===== src/rtl/fp_addsub_seq.sv =====
// fp_addsub_seq: multi-cycle floating-point add/sub/min/max unit.
//   Operands use an IEEE-754-style layout {sign, biased exponent, mantissa}.
//   Subnormal inputs are flushed to signed zero. Rounding is round-to-nearest-even.
// Ports:
//   clk_i    clock; all state updates on the rising edge
//   rst_i    synchronous active-high reset
//   start_i  operation request, sampled only while idle
//   op_i     00 add, 01 sub (A-B), 10 min, 11 max
//   a_i,b_i  operands
//   r_o      registered result, valid from the done cycle and held until the next done
//   done_o   one-cycle completion pulse
//   busy_o   high whenever an operation is in flight
//   flags_o  {invalid, overflow, underflow, inexact}, registered with r_o
module fp_addsub_seq #(
  parameter int EXP_W = 8,
  parameter int MAN_W = 23
) (
  input  logic                 clk_i,
  input  logic                 rst_i,
  input  logic                 start_i,
  input  logic [1:0]           op_i,
  input  logic [EXP_W+MAN_W:0] a_i,
  input  logic [EXP_W+MAN_W:0] b_i,
  output logic [EXP_W+MAN_W:0] r_o,
  output logic                 done_o,
  output logic                 busy_o,
  output logic [3:0]           flags_o
);
  localparam int W  = 1 + EXP_W + MAN_W;
  localparam int SW = MAN_W + 4;  // hidden bit + mantissa + guard/round/sticky
  localparam logic [EXP_W-1:0] EXP_ONES = '1;
  localparam logic [EXP_W:0]   EXP_ONE  = 1;
  localparam logic [W-1:0]     QNAN     = {1'b0, EXP_ONES, 1'b1, {(MAN_W-1){1'b0}}};

  typedef enum logic [2:0] {S_IDLE, S_ALIGN, S_ADD, S_NORM, S_ROUND, S_DONE} state_t;
  state_t state_q, state_d;

  logic [1:0]       op_q;
  logic             sa_q, sb_q, sign_q, sub_q;
  logic [EXP_W-1:0] ea_q, eb_q;
  logic [MAN_W-1:0] ma_q, mb_q;
  logic [EXP_W:0]   exp_q;
  logic [SW-1:0]    big_q, small_q;
  logic [SW:0]      sig_q;
  logic [W-1:0]     r_q;
  logic [3:0]       flags_q;

  // ---------------- ALIGN: operand ordering, shift, special cases
  logic             a_ge_b, a_lt_b, special;
  logic             a_nan, b_nan, a_inf, b_inf, a_zero, b_zero;
  logic [EXP_W-1:0] e_big, e_small, e_diff;
  logic [MAN_W-1:0] m_big, m_small;
  logic [SW-1:0]    small_ext, small_sh, shift_mask, small_al_d;
  logic [31:0]      diff32;
  logic [W-1:0]     a_val, b_val, spec_r_d;
  logic [3:0]       spec_f_d;

  always_comb begin
    a_ge_b     = {ea_q, ma_q} >= {eb_q, mb_q};
    e_big      = a_ge_b ? ea_q : eb_q;
    e_small    = a_ge_b ? eb_q : ea_q;
    m_big      = a_ge_b ? ma_q : mb_q;
    m_small    = a_ge_b ? mb_q : ma_q;
    e_diff     = e_big - e_small;
    diff32     = 32'(e_diff);
    small_ext  = {1'b1, m_small, 3'b000};
    small_sh   = small_ext >> e_diff;
    shift_mask = ~({SW{1'b1}} << e_diff);
    // Bits shifted past the sticky position are OR-ed into it.
    if (diff32 >= 32'(MAN_W + 3)) small_al_d = {{(SW-1){1'b0}}, 1'b1};
    else small_al_d = small_sh | {{(SW-1){1'b0}}, |(small_ext & shift_mask)};
  end

  always_comb begin
    a_nan  = (ea_q == EXP_ONES) && (ma_q != '0);
    b_nan  = (eb_q == EXP_ONES) && (mb_q != '0);
    a_inf  = (ea_q == EXP_ONES) && (ma_q == '0);
    b_inf  = (eb_q == EXP_ONES) && (mb_q == '0);
    a_zero = (ea_q == '0);
    b_zero = (eb_q == '0);
    a_val  = {sa_q, ea_q, ma_q};
    b_val  = {sb_q, eb_q, mb_q};
    // Numeric ordering with -0 < +0.
    if (sa_q != sb_q) a_lt_b = sa_q;
    else if (sa_q)    a_lt_b = {eb_q, mb_q} < {ea_q, ma_q};
    else              a_lt_b = {ea_q, ma_q} < {eb_q, mb_q};
    special  = op_q[1] | a_nan | b_nan | a_inf | b_inf | a_zero | b_zero;
    spec_r_d = '0;
    spec_f_d = 4'b0000;
    if (op_q[1]) begin
      if (a_nan && b_nan) begin
        spec_r_d = QNAN;
        spec_f_d = 4'b1000;
      end
      else if (a_nan)  spec_r_d = b_val;
      else if (b_nan)  spec_r_d = a_val;
      else if (op_q[0]) spec_r_d = a_lt_b ? b_val : a_val;
      else              spec_r_d = a_lt_b ? a_val : b_val;
    end
    else if (a_nan || b_nan || (a_inf && b_inf && (sa_q != sb_q))) begin
      spec_r_d = QNAN;
      spec_f_d = 4'b1000;
    end
    else if (a_inf)             spec_r_d = a_val;
    else if (b_inf)             spec_r_d = b_val;
    else if (a_zero && b_zero)  spec_r_d = {sa_q & sb_q, {(W-1){1'b0}}};
    else if (a_zero)            spec_r_d = b_val;
    else                        spec_r_d = a_val;
  end

  // ---------------- ADD / NORM / ROUND datapath
  logic [SW:0]      sum_d, sig_norm_d;
  logic [EXP_W:0]   exp_norm_d, exp_r;
  logic             norm_exit;
  logic [MAN_W:0]   mant;
  logic [MAN_W+1:0] mant_r;
  logic [MAN_W-1:0] man_f;
  logic [2:0]       grs;
  logic             rup;
  logic [W-1:0]     rnd_r_d;
  logic [3:0]       rnd_f_d;

  always_comb begin
    sum_d = sub_q ? ({1'b0, big_q} - {1'b0, small_q}) : ({1'b0, big_q} + {1'b0, small_q});
  end

  always_comb begin
    sig_norm_d = sig_q;
    exp_norm_d = exp_q;
    norm_exit  = 1'b1;
    if (sig_q[SW]) begin
      sig_norm_d = {1'b0, sig_q[SW:2], sig_q[1] | sig_q[0]};
      exp_norm_d = exp_q + EXP_ONE;
    end
    // A zero significand is an exact cancellation; leave it for ROUND to turn into +0.
    else if (!sig_q[SW-1] && (sig_q[SW-2:0] != '0) && (exp_q != EXP_ONE)) begin
      sig_norm_d = {1'b0, sig_q[SW-2:0], 1'b0};
      exp_norm_d = exp_q - EXP_ONE;
      norm_exit  = 1'b0;
    end
  end

  always_comb begin
    mant    = sig_q[SW-1:3];
    grs     = sig_q[2:0];
    rup     = grs[2] & (grs[1] | grs[0] | mant[0]);
    mant_r  = {1'b0, mant} + {{(MAN_W+1){1'b0}}, rup};
    exp_r   = mant_r[MAN_W+1] ? exp_q + EXP_ONE : exp_q;
    man_f   = mant_r[MAN_W+1] ? mant_r[MAN_W:1] : mant_r[MAN_W-1:0];
    rnd_r_d = {sign_q, exp_r[EXP_W-1:0], man_f};
    rnd_f_d = {3'b000, |grs};
    if (sig_q[SW-1:0] == '0) begin
      rnd_r_d = '0;
      rnd_f_d = 4'b0000;
    end
    else if (!mant[MAN_W]) begin
      rnd_r_d = {sign_q, {(W-1){1'b0}}};
      rnd_f_d = 4'b0011;
    end
    else if (exp_r >= {1'b0, EXP_ONES}) begin
      rnd_r_d = {sign_q, EXP_ONES, {MAN_W{1'b0}}};
      rnd_f_d = 4'b0101;
    end
  end

  // ---------------- FSM
  always_ff @(posedge clk_i) begin
    if (rst_i) state_q <= S_IDLE;
    else       state_q <= state_d;
  end

  always_comb begin
    state_d = state_q;
    case (state_q)
      S_IDLE:  if (start_i) state_d = S_ALIGN;
      S_ALIGN: state_d = special ? S_DONE : S_ADD;
      S_ADD:   state_d = S_NORM;
      S_NORM:  if (norm_exit) state_d = S_ROUND;
      S_ROUND: state_d = S_DONE;
      S_DONE:  state_d = S_IDLE;
      default: state_d = S_IDLE;
    endcase
  end

  always_comb begin
    busy_o = (state_q != S_IDLE);
    done_o = (state_q == S_DONE);
  end

  always_ff @(posedge clk_i) begin
    if (rst_i) begin
      op_q    <= '0;
      sa_q    <= 1'b0;
      sb_q    <= 1'b0;
      ea_q    <= '0;
      eb_q    <= '0;
      ma_q    <= '0;
      mb_q    <= '0;
      sign_q  <= 1'b0;
      sub_q   <= 1'b0;
      exp_q   <= '0;
      big_q   <= '0;
      small_q <= '0;
      sig_q   <= '0;
      r_q     <= '0;
      flags_q <= '0;
    end else begin
      case (state_q)
        S_IDLE: if (start_i) begin
          op_q <= op_i;
          sa_q <= a_i[W-1];
          sb_q <= b_i[W-1] ^ (op_i == 2'b01);
          ea_q <= a_i[W-2:MAN_W];
          eb_q <= b_i[W-2:MAN_W];
          ma_q <= (a_i[W-2:MAN_W] == '0) ? '0 : a_i[MAN_W-1:0];
          mb_q <= (b_i[W-2:MAN_W] == '0) ? '0 : b_i[MAN_W-1:0];
        end
        S_ALIGN: begin
          sign_q  <= a_ge_b ? sa_q : sb_q;
          sub_q   <= sa_q ^ sb_q;
          exp_q   <= {1'b0, e_big};
          big_q   <= {1'b1, m_big, 3'b000};
          small_q <= small_al_d;
          if (special) begin
            r_q     <= spec_r_d;
            flags_q <= spec_f_d;
          end
        end
        S_ADD:  sig_q <= sum_d;
        S_NORM: begin
          sig_q <= sig_norm_d;
          exp_q <= exp_norm_d;
        end
        S_ROUND: begin
          r_q     <= rnd_r_d;
          flags_q <= rnd_f_d;
        end
        default: ;
      endcase
    end
  end

  assign r_o     = r_q;
  assign flags_o = flags_q;

endmodule


===== config.mk =====
export PLATFORM = asap7
export DESIGN_NAME = fp_addsub_seq
export DESIGN_NICKNAME = d
export VERILOG_FILES = /design/src/rtl/fp_addsub_seq.sv
export SDC_FILE = /design/constraint.sdc
export NUM_CORES = 1
export LEC_CHECK = 0
export BUFFER_PORTS_ARGS = -buffer_cell BUFx2_ASAP7_75t_R
export CAP_MARGIN = 15
export CORE_UTILIZATION = 68
export CORNER = WC
export DETAILED_ROUTE_END_ITERATION = 16
export PLACE_DENSITY_LB_ADDON = 0.12
export SYNTH_ARGS = -nofsm -noshare
export SYNTH_HDL_FRONTEND = slang
export SYNTH_SLANG_ARGS = --single-unit

===== constraint.sdc =====
# times in ps, capacitances in fF
create_clock -name clk_i -period 3530 [get_ports clk_i]
set_clock_uncertainty 20 [all_clocks]
set_input_delay 529.5 -clock clk_i [delete_from_list [all_inputs] [get_ports clk_i]]
set_output_delay 529.5 -clock clk_i [all_outputs]
set_load 5 [all_outputs]

======== Word-level counts from Yosys, hierarchy flattened ========
Cells that the tools add are included.
storage, ports and cells
  output and inout port bits .............. 38
  logic and storage cells ................. 144
  input bits .............................. 69
  flip-flop bits (word level) ............. 195
cells by class
  reductions and logical operators ........ 35
  mux-type cells .......................... 50
  add/subtract/negate cells ............... 6
  $lt $le $gt $ge ......................... 5
  bitwise logic cells ..................... 15
  equal/unequal tests ..................... 14
  shifts and indexed selects .............. 2
operators with widths
  kind                                                count
  two-way mux 32 bit                                  14
  two-way mux 23 bit                                  5
  two-way mux 27 bit                                  3
  one-hot mux 32 bit (2 select lines)                 1
  < comparator 31 bit                                 2
  two-way mux 31 bit                                  2
  one-hot mux 28 bit (2 select lines)                 1
  zero test 23 bit                                    2
  nonzero test 23 bit                                 2
  zero test 8 bit                                     4
  >= comparator 31 bit                                1
  adder 27 x 27 -> 28 bit                             1
  two-way mux 28 bit                                  1
  subtractor 27 x 27 -> 28 bit                        1
  bitwise AND 27 bit                                  1
  zero test 27 bit                                    1
  two-way mux 9 bit                                   3
  inverter 27 bit                                     1
  bitwise OR 27 x 1 -> 27 bit                         1
  OR reduction 27 bit                                 1
  << shifter 27 x 8 -> 27 bit (first input constant)  1
  >> shifter 27 x 8 -> 27 bit                         1
  nonzero test 26 bit                                 1
  adder 24 x 1 -> 25 bit                              1
  32 further kinds                                    75

======== Logic depth before layout (Yosys ltp) ========
Gate-level depths: netlist of the first run.
  depth after elaboration ................. 11
  gate-level depth with buffers ........... 23
  depth with buffers taken out ............ 23

======== Worst setup path after synthesis of the first run ========
OpenSTA, ideal clock, no wires.
  path type ............................... reg-to-reg
  from .................................... reg sig_q[6]
  to ...................................... reg r_q[10], in the netlist r_o[10]
  stages on the path, launching flop included .. 20
  buffers on the path ..................... 3
  data arrival time ....................... 1134.6 ps
  setup time .............................. 8.5 ps
  data required time ...................... 3501.5 ps
  period minus slack after synthesis ...... 1163.1 ps
  slack ................................... 2366.9 ps
  cell sequence ........................... DFFHQNx1 > BUFx3 > OR5x1 > OR3x1 > OR3x1 > OR4x1 > OR4x1 > OR5x1 > OR4x1 > OR4x1 > XNOR2x1 > OR3x1 > AO21x1 > OA21x2 > AO21x1 > AND2x2 > BUFx3 > AO32x1 > OA211x2 > BUFx2
on the way
  longest elaborated chain between the ends .. 7
  elaborated cells on any way between the ends .. 9
  those cells by class .................... add/sub: 1; order compare: 1; mux: 6; reduce/logical: 1
ends and longest elaborated chain
  item                                     line  source
  start: declaration                       44    logic [SW:0] sig_q;
  start signal: assignment                 229   S_ADD: sig_q <= sum_d;
  start signal: assignment                 231   sig_q <= sig_norm_d;
  adder 24 x 1 -> 25 bit                   147   mant_r = {1'b0, mant} + {{(MAN_W+1){1'b0}}, rup};
  two-way mux 9 bit                        148   exp_r = mant_r[MAN_W+1] ? exp_q + EXP_ONE : exp_q;
  >= comparator 9 x 8 -> 1 bit             160   else if (exp_r >= {1'b0, EXP_ONES}) begin
  two-way mux 31 bit                       160
  two-way mux 31 bit                       156   else if (!mant[MAN_W]) begin
  two-way mux 32 bit (*)                   152   if (sig_q[SW-1:0] == '0) begin
  one-hot mux 32 bit (2 select lines) (*)  208   case (state_q)
  end signal: assignment                   225   r_q <= spec_r_d;
  end signal: assignment                   235   r_q <= rnd_r_d;
  end: declaration                         45    logic [W-1:0] r_q;
Mark *: on every way between the ends. The rest lies on a longest branch, timed or not.
A chain may end at the register's enable or synchronous reset.

======== Worst setup path in the final report of the first run ========
  from .................................... reg eb_q[0]
  to ...................................... reg small_q[0]
on the way
  longest elaborated chain between the ends .. 9
  elaborated cells on any way between the ends .. 13
  those cells by class .................... add/sub: 1; order compare: 2; shift: 2; mux: 4; bitwise: 3; reduce/logical: 1
ends and longest elaborated chain
  item                                  line    source
  start: declaration                    40      logic [EXP_W-1:0] ea_q, eb_q;
  start signal: assignment              214     eb_q <= b_i[W-2:MAN_W];
  >= comparator 31 bit                  59      a_ge_b = {ea_q, ma_q} >= {eb_q, mb_q};
  two-way mux 8 bit (on tied branches)  60, 61
  subtractor 8 bit                      64      e_diff = e_big - e_small;
  << shifter 27 x 8 -> 27 bit           68      shift_mask = ~({SW{1'b1}} << e_diff);
  inverter 27 bit                       68
  bitwise AND 27 bit                    71      else small_al_d = small_sh | {{(SW-1){1'b0}}, |(small_ext & shift_mask)};
  OR reduction 27 bit                   71
  bitwise OR 27 x 1 -> 27 bit           71
  two-way mux 27 bit (*)                70      if (diff32 >= 32'(MAN_W + 3)) small_al_d = {{(SW-1){1'b0}}, 1'b1};
  end signal: assignment                223     small_q <= small_al_d;
  end: declaration                      43      logic [SW-1:0] big_q, small_q;
Marks and branches as above.

==> results.sh, run 1 <==
export IMPL_ys_seq_elements=195
export IMPL_period_share=0.363
export IMPL_slowest_stage="BUFx3"
export IMPL_path_clk_slew_ps=29
export IMPL_fin_nets=2248
export IMPL_crit_start="eb_q[0]"
export IMPL_path_cells="XOR2x2, OR2x2, INVx1, AND3x1, AND2x2, AOI221x1, OAI21x1, BUFx3, AO21x1, OR2x2, OAI21x1, OA211x2, AO21x1, OA211x2, AO21x1, OR5x1, OR5x1, OA211x2"
export IMPL_crit_path_max_incr_delay_ps=148
export IMPL_stdcell_area_um2=261
export IMPL_grt_overflow_total=0
export IMPL_num_vias=21229
export IMPL_timing_final_ws_setup_ps=2250
export IMPL_slew_headroom=0.214
export IMPL_place_congestion=0.669
export IMPL_fillCellCount=2080
export IMPL_maxCapViolations=0
export IMPL_clock_sinks=195
export IMPL_core_um2=382
export IMPL_worstPathRequired_ps=3639
export IMPL_yosysSeqAreaShare=0.216
export IMPL_antenna_cells=0
export IMPL_cts_buffer_depth=2
export IMPL_synthArstFlopShare=0
export IMPL_htree_levels=4
export IMPL_setup_violations=0
export IMPL_syn_avg_cell_area_um2=0.112
export IMPL_syn_cell_area_um2=264
export IMPL_tritoncts="done"
export IMPL_rows=72
export IMPL_syn_nets=2417
export IMPL_post_route_util=0.682
export IMPL_track_usage=0.170
export IMPL_fp_dieH_um=21.7
export IMPL_final_cell_mix="AO21x1 (224), INVx1 (211), AND2x2 (207)"
export IMPL_ios=107
export IMPL_routed_wl_um=6850
export IMPL_cts_hold_buf=0
export IMPL_wire_per_inst_um=2.94
export IMPL_grt_pass1_wl_um=10100
export IMPL_ant_nets=0
export IMPL_synth_warnings=1
export IMPL_dpl_cell_area_um2=254
export IMPL_grt_pass1_vias=18209
export IMPL_synth_flop_cell="DFFHQNx1"
export IMPL_cts_resized=0
export IMPL_worstSetupEndpointType="flip-flop"
export IMPL_tns_ps=0
export IMPL_startpoint_type="flip-flop"
export IMPL_cts_made_buffers=17
export IMPL_drt_iter0_markers=748
export IMPL_hold_path_startpoint="r_o[25]"
export IMPL_r2r_start="eb_q[0]"
export IMPL_drtPass1Iterations=4
export IMPL_maxSlewViolCount=0
export IMPL_dpl_hpwl_um=5110
export IMPL_avgViaCountPerCell=9.10
export IMPL_hold_path_class="flip-flop to flip-flop"
export IMPL_crit_arrival_ps=1389
export IMPL_status="finished, final reports clean"
export IMPL_tightest_slew_ps=252
export IMPL_start_util=0.690
export IMPL_max_clock_freq_mhz=781
export IMPL_final_common_cell="AO21x1"
export IMPL_grt_max_degree=83
export IMPL_min_period_ps=1280
export IMPL_syn_to_final_growth_pct=-1.13
export IMPL_synthCells=2344
export IMPL_drive_gt1_frac=0.399
export IMPL_die_area_um2=470
export IMPL_insertion_delay_ps=138
export IMPL_drc_errors=0
export IMPL_hold_violations=0
export IMPL_cts_root_buf="BUFx4"
export IMPL_criticalPathCategory="flip-flop to flip-flop"
export IMPL_cts_setup_buffers=0
export IMPL_crit_fanout=47
export IMPL_die_w_um=21.7
export IMPL_ys_types=42
export IMPL_port_buffers=106
export IMPL_rsz0062_at_grt="no"
export IMPL_place_worst_setup_slack_ps=2276
state kept, by name, indices dropped and copies added (netlist names), 3 cells and up:
register	count
small_q	27
mb_q	23
sig_q	28
r_o	32
flags_o	4
ma_q	23
exp_q	9
eb_q	8
state_q	3
big_q	24
ea_q	8
Yosys cell counts (all sizes together) (23+ instances only):
library cell | n | area [um^2]
BUF | 311 | 22.7
AO21 | 225 | 19.7
INV | 212 | 9.27
AND2 | 207 | 18.1
DFFHQN | 195 | 56.9
NAND2 | 174 | 15.2
OA211 | 151 | 17.6
OA21 | 107 | 10.9
XNOR2 | 78 | 12.5
AO32 | 69 | 8.05
OR2 | 63 | 5.51
AO22 | 60 | 7.87
AND3 | 57 | 4.99
OAI21 | 57 | 6.65
MAJ | 55 | 7.22
OR3 | 52 | 4.55
NOR2 | 45 | 3.94
AO221 | 35 | 5.10
XOR2 | 35 | 5.61
AND4 | 28 | 2.86
OR4 | 26 | 2.65
AOI21 | 23 | 2.68
worst paths after layout:
path / slack, ps / end / depth (start not counted)
max: 2250 / small_q[0] / 18
min: 67 / r_o[25] / 1
max reg2reg: 2250 / small_q[0] / 18
min reg2reg: 67 / r_o[25] / 1
worst max-delay path: cells and delay by family (launching register included):
family                    cells  cell delay [ps]
and+or+nand+nor               6              331
xor gates and xnor gates      1              114
DFF                           1              125
buffers and inverters         2              162
AOI/OAI and AO/OA             9              498
metal layers:
metal | vias to the layer above | GRT usage | routed length [um]
M6 | 0 | 0 | 6
M1 | 7765 | - | -
M7 | - | 0 | 0
M3 | 1927 | 0.342 | 3330
M5 | 2 | 0.0487 | 267
M2 | 11309 | 0.375 | 2260
M4 | 226 | 0.0638 | 986
stage by stage:
| step | std cells | hold WS (ps) |
|---|---|---|
| 2_1_floorplan | 2344 | 62.3 |
| 3_3_place_gp | 2300 | 65.9 |
| 3_5_place_dp | 2300 | 66.7 |
| 4_1_cts | 2332 | 67.2 |
| 5_1_grt | 2332 | 72.6 |
| 6_report | 2332 | 66.7 |
cell families (layout without fill, tap and decap cells):
group / after synthesis / after routing / synth area share
and+or+nand+nor: 681 / 681 / 0.234
DFF: 195 / 195 / 0.216
buffers and inverters: 523 / 367 / 0.121
adders and majority gates: 59 / 59 / 0.0305
xor gates and xnor gates: 113 / 113 / 0.0688
AOI/OAI and AO/OA: 773 / 773 / 0.330
layout make-up:
cell class | instances | area, um^2 | share of cell area
clock buffers | 20 | 4.13 | 0.0158
clock inverters | 12 | 2.30 | 0.00884
inverters | 212 | 9.30 | 0.0357
multi-input cells | 1626 | 175 | 0.671
flip-flops and latches | 195 | 56.9 | 0.218
well taps | 144 | 4.20 | 0.0161
repair buffers | 123 | 9.03 | 0.0346
Power of run 1 is left out: the tool's default activity adds up to more than one toggle a clock period on the data nets, which glitch-free logic cannot reach.
==> run 2, diff against run 1 <==
--- a/config.mk
+++ b/config.mk
@@ -5,9 +5,10 @@
 export SDC_FILE = /design/constraint.sdc
 export NUM_CORES = 1
 export LEC_CHECK = 0
+export ABC_AREA = 1
 export BUFFER_PORTS_ARGS = -buffer_cell BUFx2_ASAP7_75t_R
 export CAP_MARGIN = 15
-export CORE_UTILIZATION = 68
+export CORE_UTILIZATION = 57
 export CORNER = WC
 export DETAILED_ROUTE_END_ITERATION = 16
 export PLACE_DENSITY_LB_ADDON = 0.12
==> constraint.sdc (replaced) <==
# times in ps, capacitances in fF
create_clock -name clk_i -period 1150 [get_ports clk_i]
set_clock_uncertainty 20 [all_clocks]
set_input_delay 172.5 -clock clk_i [delete_from_list [all_inputs] [get_ports clk_i]]
set_output_delay 172.5 -clock clk_i [all_outputs]
set_load 5 [all_outputs]
==> run 2 against run 1 <==
Against the previous run: final area increased by 10%; cell count rose by 18%; clock-buffer cell count grew 9; sequential cell count unchanged; area after synthesis increased by 6.3%; highest routed layer unchanged.
==> results.sh, run 2 <==
export IMPL_worstSetupEndpointType="flip-flop"
export IMPL_drtPass1Iterations=4
export IMPL_tns_ps=0
export IMPL_crit_arrival_ps=1201
export IMPL_antenna_cells=0
export IMPL_syn_nets=2704
export IMPL_grt_pass1_wl_um=11600
export IMPL_synthArstFlopShare=0
export IMPL_crit_path_max_incr_delay_ps=114
export IMPL_cts_buffer_depth=2
export IMPL_fin_nets=2647
export IMPL_startpoint_type="flip-flop"
export IMPL_dpl_hpwl_um=6170
export IMPL_grt_pass1_vias=20063
export IMPL_min_period_ps=1110
export IMPL_crit_buf_inv=2
export IMPL_synthTopCellsByCount="AO21x1 (419), INVx1 (311), NOR2x1 (282), BUFx2 (216), DFFHQNx1 (195)"
export IMPL_tightest_slew_ps=297
export IMPL_yosysTopAreaCell="DFFHQNx1"
export IMPL_die_area_um2=584
export IMPL_syn_cell_area_um2=280
export IMPL_cts_setup_buffers=0
export IMPL_synthSimpleGateAreaFrac=0.257
export IMPL_wire_per_inst_um=2.84
export IMPL_synth_top_area_share=0.203
export IMPL_path_clk_slew_ps=21
export IMPL_rows=81
export IMPL_cts_resized=0
export IMPL_grt_max_degree=76
export IMPL_final_common_cell="AO21x1"
export IMPL_synth_comb_area_leader="compound AO/OA/AOI/OAI gates"
export IMPL_grt_overflow_total=0
export IMPL_cts_hold_buf=0
export IMPL_tritoncts="done"
export IMPL_hold_violations=0
export IMPL_rrSetupSlack_ps=40
export IMPL_synth_xor_area_frac=0.0447
export IMPL_ys_types=39
export IMPL_largest_reg_flops=32
export IMPL_period_share=0.965
export IMPL_synth_most_common_cell="AO21x1"
export IMPL_htree_levels=4
export IMPL_fp_dieH_um=24.2
export IMPL_fillCellCount=2737
export IMPL_cp_top_family="simple AND/OR/NAND/NOR gates"
export IMPL_yosysSeqAreaShare=0.203
export IMPL_hold_path_startpoint="a_i[31]"
export IMPL_port_buffers=106
export IMPL_crit_path_frequent_cell="NOR2x1"
export IMPL_synthCells=2631
export IMPL_slowest_stage="NOR2x1"
export IMPL_core_um2=484
export IMPL_drc_errors=0
export IMPL_cts_made_buffers=17
export IMPL_hold_path_depth=2
export IMPL_clock_sinks=195
export IMPL_status="finished, final reports clean"
export IMPL_rsz0062_at_grt="no"
export IMPL_r2r_cells=21
export IMPL_drt_iter0_markers=533
export IMPL_place_congestion=0.653
export IMPL_avgViaCountPerCell=8.36
export IMPL_ios=107
export IMPL_start_util=0.579
export IMPL_r2r_start="eb_q[2]"
export IMPL_crit_fanout=70
export IMPL_cts_root_buf="BUFx8"
export IMPL_syn_avg_cell_area_um2=0.106
export IMPL_maxSlewViolCount=0
export IMPL_num_vias=22982
export IMPL_synth_adder_area_share=0.00713
export IMPL_slew_headroom=0.0705
export IMPL_track_usage=0.160
export IMPL_setup_violations=0
export IMPL_final_cell_mix="AO21x1 (419), INVx1 (305), NOR2x1 (282)"
export IMPL_synth_area_top_cells="DFFHQNx1 (20%), AO21x1 (13%), NOR2x1 (8.8%), AOI21x1 (7.7%), OA21x2 (6.5%)"
export IMPL_ant_nets=0
export IMPL_crit_start="eb_q[2]"
export IMPL_hold_path_class="primary input to flip-flop"
export IMPL_criticalPathCategory="flip-flop to flip-flop"
export IMPL_synth_warnings=1
export IMPL_ys_seq_elements=195
export IMPL_r2r_end="small_q[1]"
export IMPL_syn_to_final_growth_pct=2.70
export IMPL_synth_compound_area_share=0.381
export IMPL_hold_end="sa_q"
export IMPL_drive_gt1_frac=0.251
export IMPL_insertion_delay_ps=124
export IMPL_synth_flop_cell="DFFHQNx1"
export IMPL_worstPathRequired_ps=1242
export IMPL_routed_wl_um=7810
export IMPL_max_clock_freq_mhz=901
export IMPL_maxCapViolations=0
export IMPL_die_w_um=24.2
export IMPL_path_cells="XOR2x2, NOR2x2, NAND2x1, NOR2x2, INVx1, OAI21x1, NOR2x1, BUFx6f, NOR2x1, AOI21x1, NOR2x1, AO21x1, NOR2x1, AO21x1, AND2x2, AO21x1, NAND2x1, NOR2x1, AO21x1, AND2x2, OA21x2"
-- run 2: cells by family after synthesis --
family                     after synthesis
and+or+nand+nor                        788
AOI/OAI and AO/OA                     1021
DFF                                    195
adders and majority gates               13
buffers and inverters                  536
xor gates and xnor gates                78
-- run 2: cell type report --
class / instances / area (um^2) / share of cell area
multi-input cells: 1900 / 193 / 0.671
inverters: 314 / 13.9 / 0.0484
clock inverters: 2 / 0.394 / 0.00137
well taps: 162 / 4.72 / 0.0164
flip-flops and latches: 195 / 56.9 / 0.198
repair buffers: 146 / 10.9 / 0.0379
clock buffers: 29 / 7.84 / 0.0273
-- run 2: how the worst max path moves through the flow --
stage	end	slack, ps	cells after the start
after floorplan	small_q[0]	251	24
after global placement	small_q[0]	103	21
after detailed placement	small_q[0]	83	24
after CTS	small_q[0]	76	24
after global routing	small_q[0]	19	25
final	small_q[1]	40	21
-- run 2: per-stage QoR --
stage / instances / setup slack, ps / cell area (um^2) / hold slack [ps] / utilization
after global placement: 2717 / 103 / 279 / 71.0 / 0.577
after CTS: 2748 / 76.2 / 288 / 64.6 / 0.594
after floorplan: 2631 / 251 / 280 / 66.0 / -
final: 2748 / 40.4 / 288 / 67.5 / 0.594
after global routing: 2748 / 19.3 / 288 / 60.8 / 0.594
after detailed placement: 2717 / 83.2 / 279 / 73.1 / 0.577
-- run 2: worst reg2reg max path, stage by stage (launching register included) --
cell,delay (ps)
DFFHQNx1,109
XOR2x2,76
NOR2x2,38
NAND2x1,28
NOR2x2,30
INVx1,22
OAI21x1,112
NOR2x1,115
BUFx6f,87
NOR2x1,69
AOI21x1,38
NOR2x1,27
AO21x1,36
NOR2x1,18
AO21x1,43
AND2x2,32
AO21x1,37
NAND2x1,30
NOR2x1,24
AO21x1,42
AND2x2,31
OA21x2,35
-- run 2: per-layer routing --
layer,track usage,share of wire,vias to the layer above,wire (um)
M1,-,-,8702,-
M4,0.0521,0.13,170,983
M5,0.0460,0.035,2,276
M7,0,0,-,0
M2,0.349,0.34,12514,2670
M3,0.332,0.50,1594,3880
M6,0,0.00013,0,1
Power of run 2 is left out for the same reason.
==> run 3, diff against run 2 <==
--- a/config.mk
+++ b/config.mk
@@ -8,7 +8,9 @@
 export ABC_AREA = 1
 export BUFFER_PORTS_ARGS = -buffer_cell BUFx2_ASAP7_75t_R
 export CAP_MARGIN = 15
-export CORE_UTILIZATION = 57
+export CELL_PAD_IN_SITES_DETAIL_PLACEMENT = 1
+export CELL_PAD_IN_SITES_GLOBAL_PLACEMENT = 2
+export CORE_UTILIZATION = 36
 export CORNER = WC
 export DETAILED_ROUTE_END_ITERATION = 16
 export PLACE_DENSITY_LB_ADDON = 0.12
==> run 3 against run 2 <==
Against the previous run: largest cell class unchanged; via count up 0.76%; global-route usage decreased by 3.2 points; critical endpoint unchanged; die area grew 53%; sequential share of layout area decreased by 0.32 points; sequential cell count is the same; routed wire length increased by 23%; maximum frequency grew 2.1%; critical path type unchanged.
==> results.sh, run 3 (synthesis results as in run 2) <==
export IMPL_cts_resized=0
export IMPL_hold_path_depth=2
export IMPL_setup_violations=0
export IMPL_cts_made_buffers=17
export IMPL_cts_root_buf="BUFx8"
export IMPL_r2r_start="mb_q[12]"
export IMPL_core_um2=775
export IMPL_min_period_ps=1087
export IMPL_antenna_cells=0
export IMPL_fp_dieH_um=29.9
export IMPL_rows=103
export IMPL_htree_levels=4
export IMPL_grt_pass1_wl_um=13700
export IMPL_worstPathRequired_ps=1239
export IMPL_status="finished, final reports clean"
export IMPL_crit_arrival_ps=1177
export IMPL_grt_pass1_vias=20935
export IMPL_hold_violations=0
export IMPL_place_worst_setup_slack_ps=85.5
export IMPL_tightest_slew_ps=271
export IMPL_hold_end="sa_q"
export IMPL_r2r_end="small_q[1]"
export IMPL_r2r_cells=20
export IMPL_num_vias=23157
export IMPL_grt_max_degree=71
export IMPL_worstSetupEndpointType="flip-flop"
export IMPL_die_area_um2=894
export IMPL_wl_m3_um=4830
export IMPL_final_cell_mix="AO21x1 (419), INVx1 (304), NOR2x1 (282)"
export IMPL_grt_overflow_total=0
export IMPL_drc_errors=0
export IMPL_insertion_delay_ps=132
export IMPL_drtPass1Iterations=4
export IMPL_period_share=0.945
export IMPL_ant_nets=0
export IMPL_rsz0062_at_grt="no"
export IMPL_routed_wl_m4_um=624
export IMPL_criticalPathCategory="flip-flop to flip-flop"
export IMPL_syn_to_final_growth_pct=4.41
export IMPL_routed_wl_um=9580
export IMPL_max_clock_freq_mhz=920
export IMPL_wire_per_inst_um=3.35
export IMPL_maxSlewViolCount=0
export IMPL_largest_reg_flops=32
export IMPL_startpoint_type="flip-flop"
export IMPL_timing_final_ws_setup_ps=62.7
export IMPL_clock_sinks=195
export IMPL_tns_ps=0
export IMPL_cts_setup_buffers=0
export IMPL_drive_gt1_frac=0.254
export IMPL_avgViaCountPerCell=8.11
export IMPL_cts_hold_buf=0
export IMPL_place_congestion=0.618
export IMPL_dpl_cell_area_um2=283
export IMPL_wl_m2_um=4010
export IMPL_fin_nets=2658
export IMPL_rrSetupSlack_ps=63
export IMPL_path_clk_slew_ps=27
export IMPL_final_common_cell="AO21x1"
export IMPL_ios=107
export IMPL_track_usage=0.128
export IMPL_hold_path_class="primary input to flip-flop"
export IMPL_start_util=0.362
export IMPL_stdcell_area_um2=293
export IMPL_crit_fanout=24
export IMPL_tritoncts="done"
export IMPL_maxCapViolations=0
export IMPL_cts_buffer_depth=2
export IMPL_drt_iter0_markers=362
export IMPL_slew_headroom=0.152
export IMPL_hold_path_startpoint="a_i[31]"
export IMPL_port_buffers=106
export IMPL_die_w_um=29.9
export IMPL_dpl_hpwl_um=7590
-- run 3: changes by cell type in the layout (fill, tap and decap cells not counted), sizes merged --
cell / delta
CKINVDC: +5
INV: +3
BUF: +4
-- run 3: metrics by stage --
step / hold WS (ps) / instances / util
after floorplan: 66.0 / 2631 / -
after global placement: 70.1 / 2824 / 0.365
after detailed placement: 71.2 / 2824 / 0.365
after CTS: 62.1 / 2856 / 0.378
after global routing: 60.5 / 2856 / 0.378
final: 68.5 / 2856 / 0.378
-- run 3: worst max-delay path by stage --
| stage | slack (ps) | to | depth (start not counted) | from |
|---|---|---|---|---|
| after floorplan | 251 | small_q[0] | 24 | eb_q[2] |
| after global placement | 92 | small_q[1] | 20 | mb_q[12] |
| after detailed placement | 85 | small_q[1] | 20 | eb_q[6] |
| after CTS | 75 | small_q[1] | 20 | mb_q[12] |
| after global routing | 24 | small_q[1] | 20 | mb_q[12] |
| final | 63 | small_q[1] | 20 | mb_q[12] |
-- run 3: layout make-up --
cell class,instances,area (um^2)
Sequential cell,195,56.9
Fill cell,5025,482
Clock buffer,22,7.03
Multi-Input combinational cell,1900,193
Timing Repair Buffer,157,11.7
Tap cell,258,7.52
Inverter,314,14.0
Clock inverter,10,2.33
-- run 3: routing by layer --
layer / global-route usage / share of wire / vias up
M5: 0.0147 / 0.012 / 0
M6: 0 / 0 / 0
M3: 0.271 / 0.50 / 1046
M4: 0.0284 / 0.065 / 97
M1: - / - / 8724
M7: 0 / 0 / -
M2: 0.301 / 0.42 / 13290
-- run 3: critical path: stages, from the launching register on --
cell and delay (ps):
DFFHQNx1 122, INVx1 63, NAND2x1 34, AOI21x1 28, OAI21x1 27, AOI21x1 29
AOI21x1 114, NOR2x1 91, BUFx3 84, NOR2x1 25, AO21x1 58, AO21x1 51
NOR2x1 19, AO21x1 44, AND2x2 33, AO21x1 35, NAND2x1 27, NOR2x1 23
AO21x1 47, AND2x2 35, OA21x2 35
Power of run 3 is left out for the same reason.
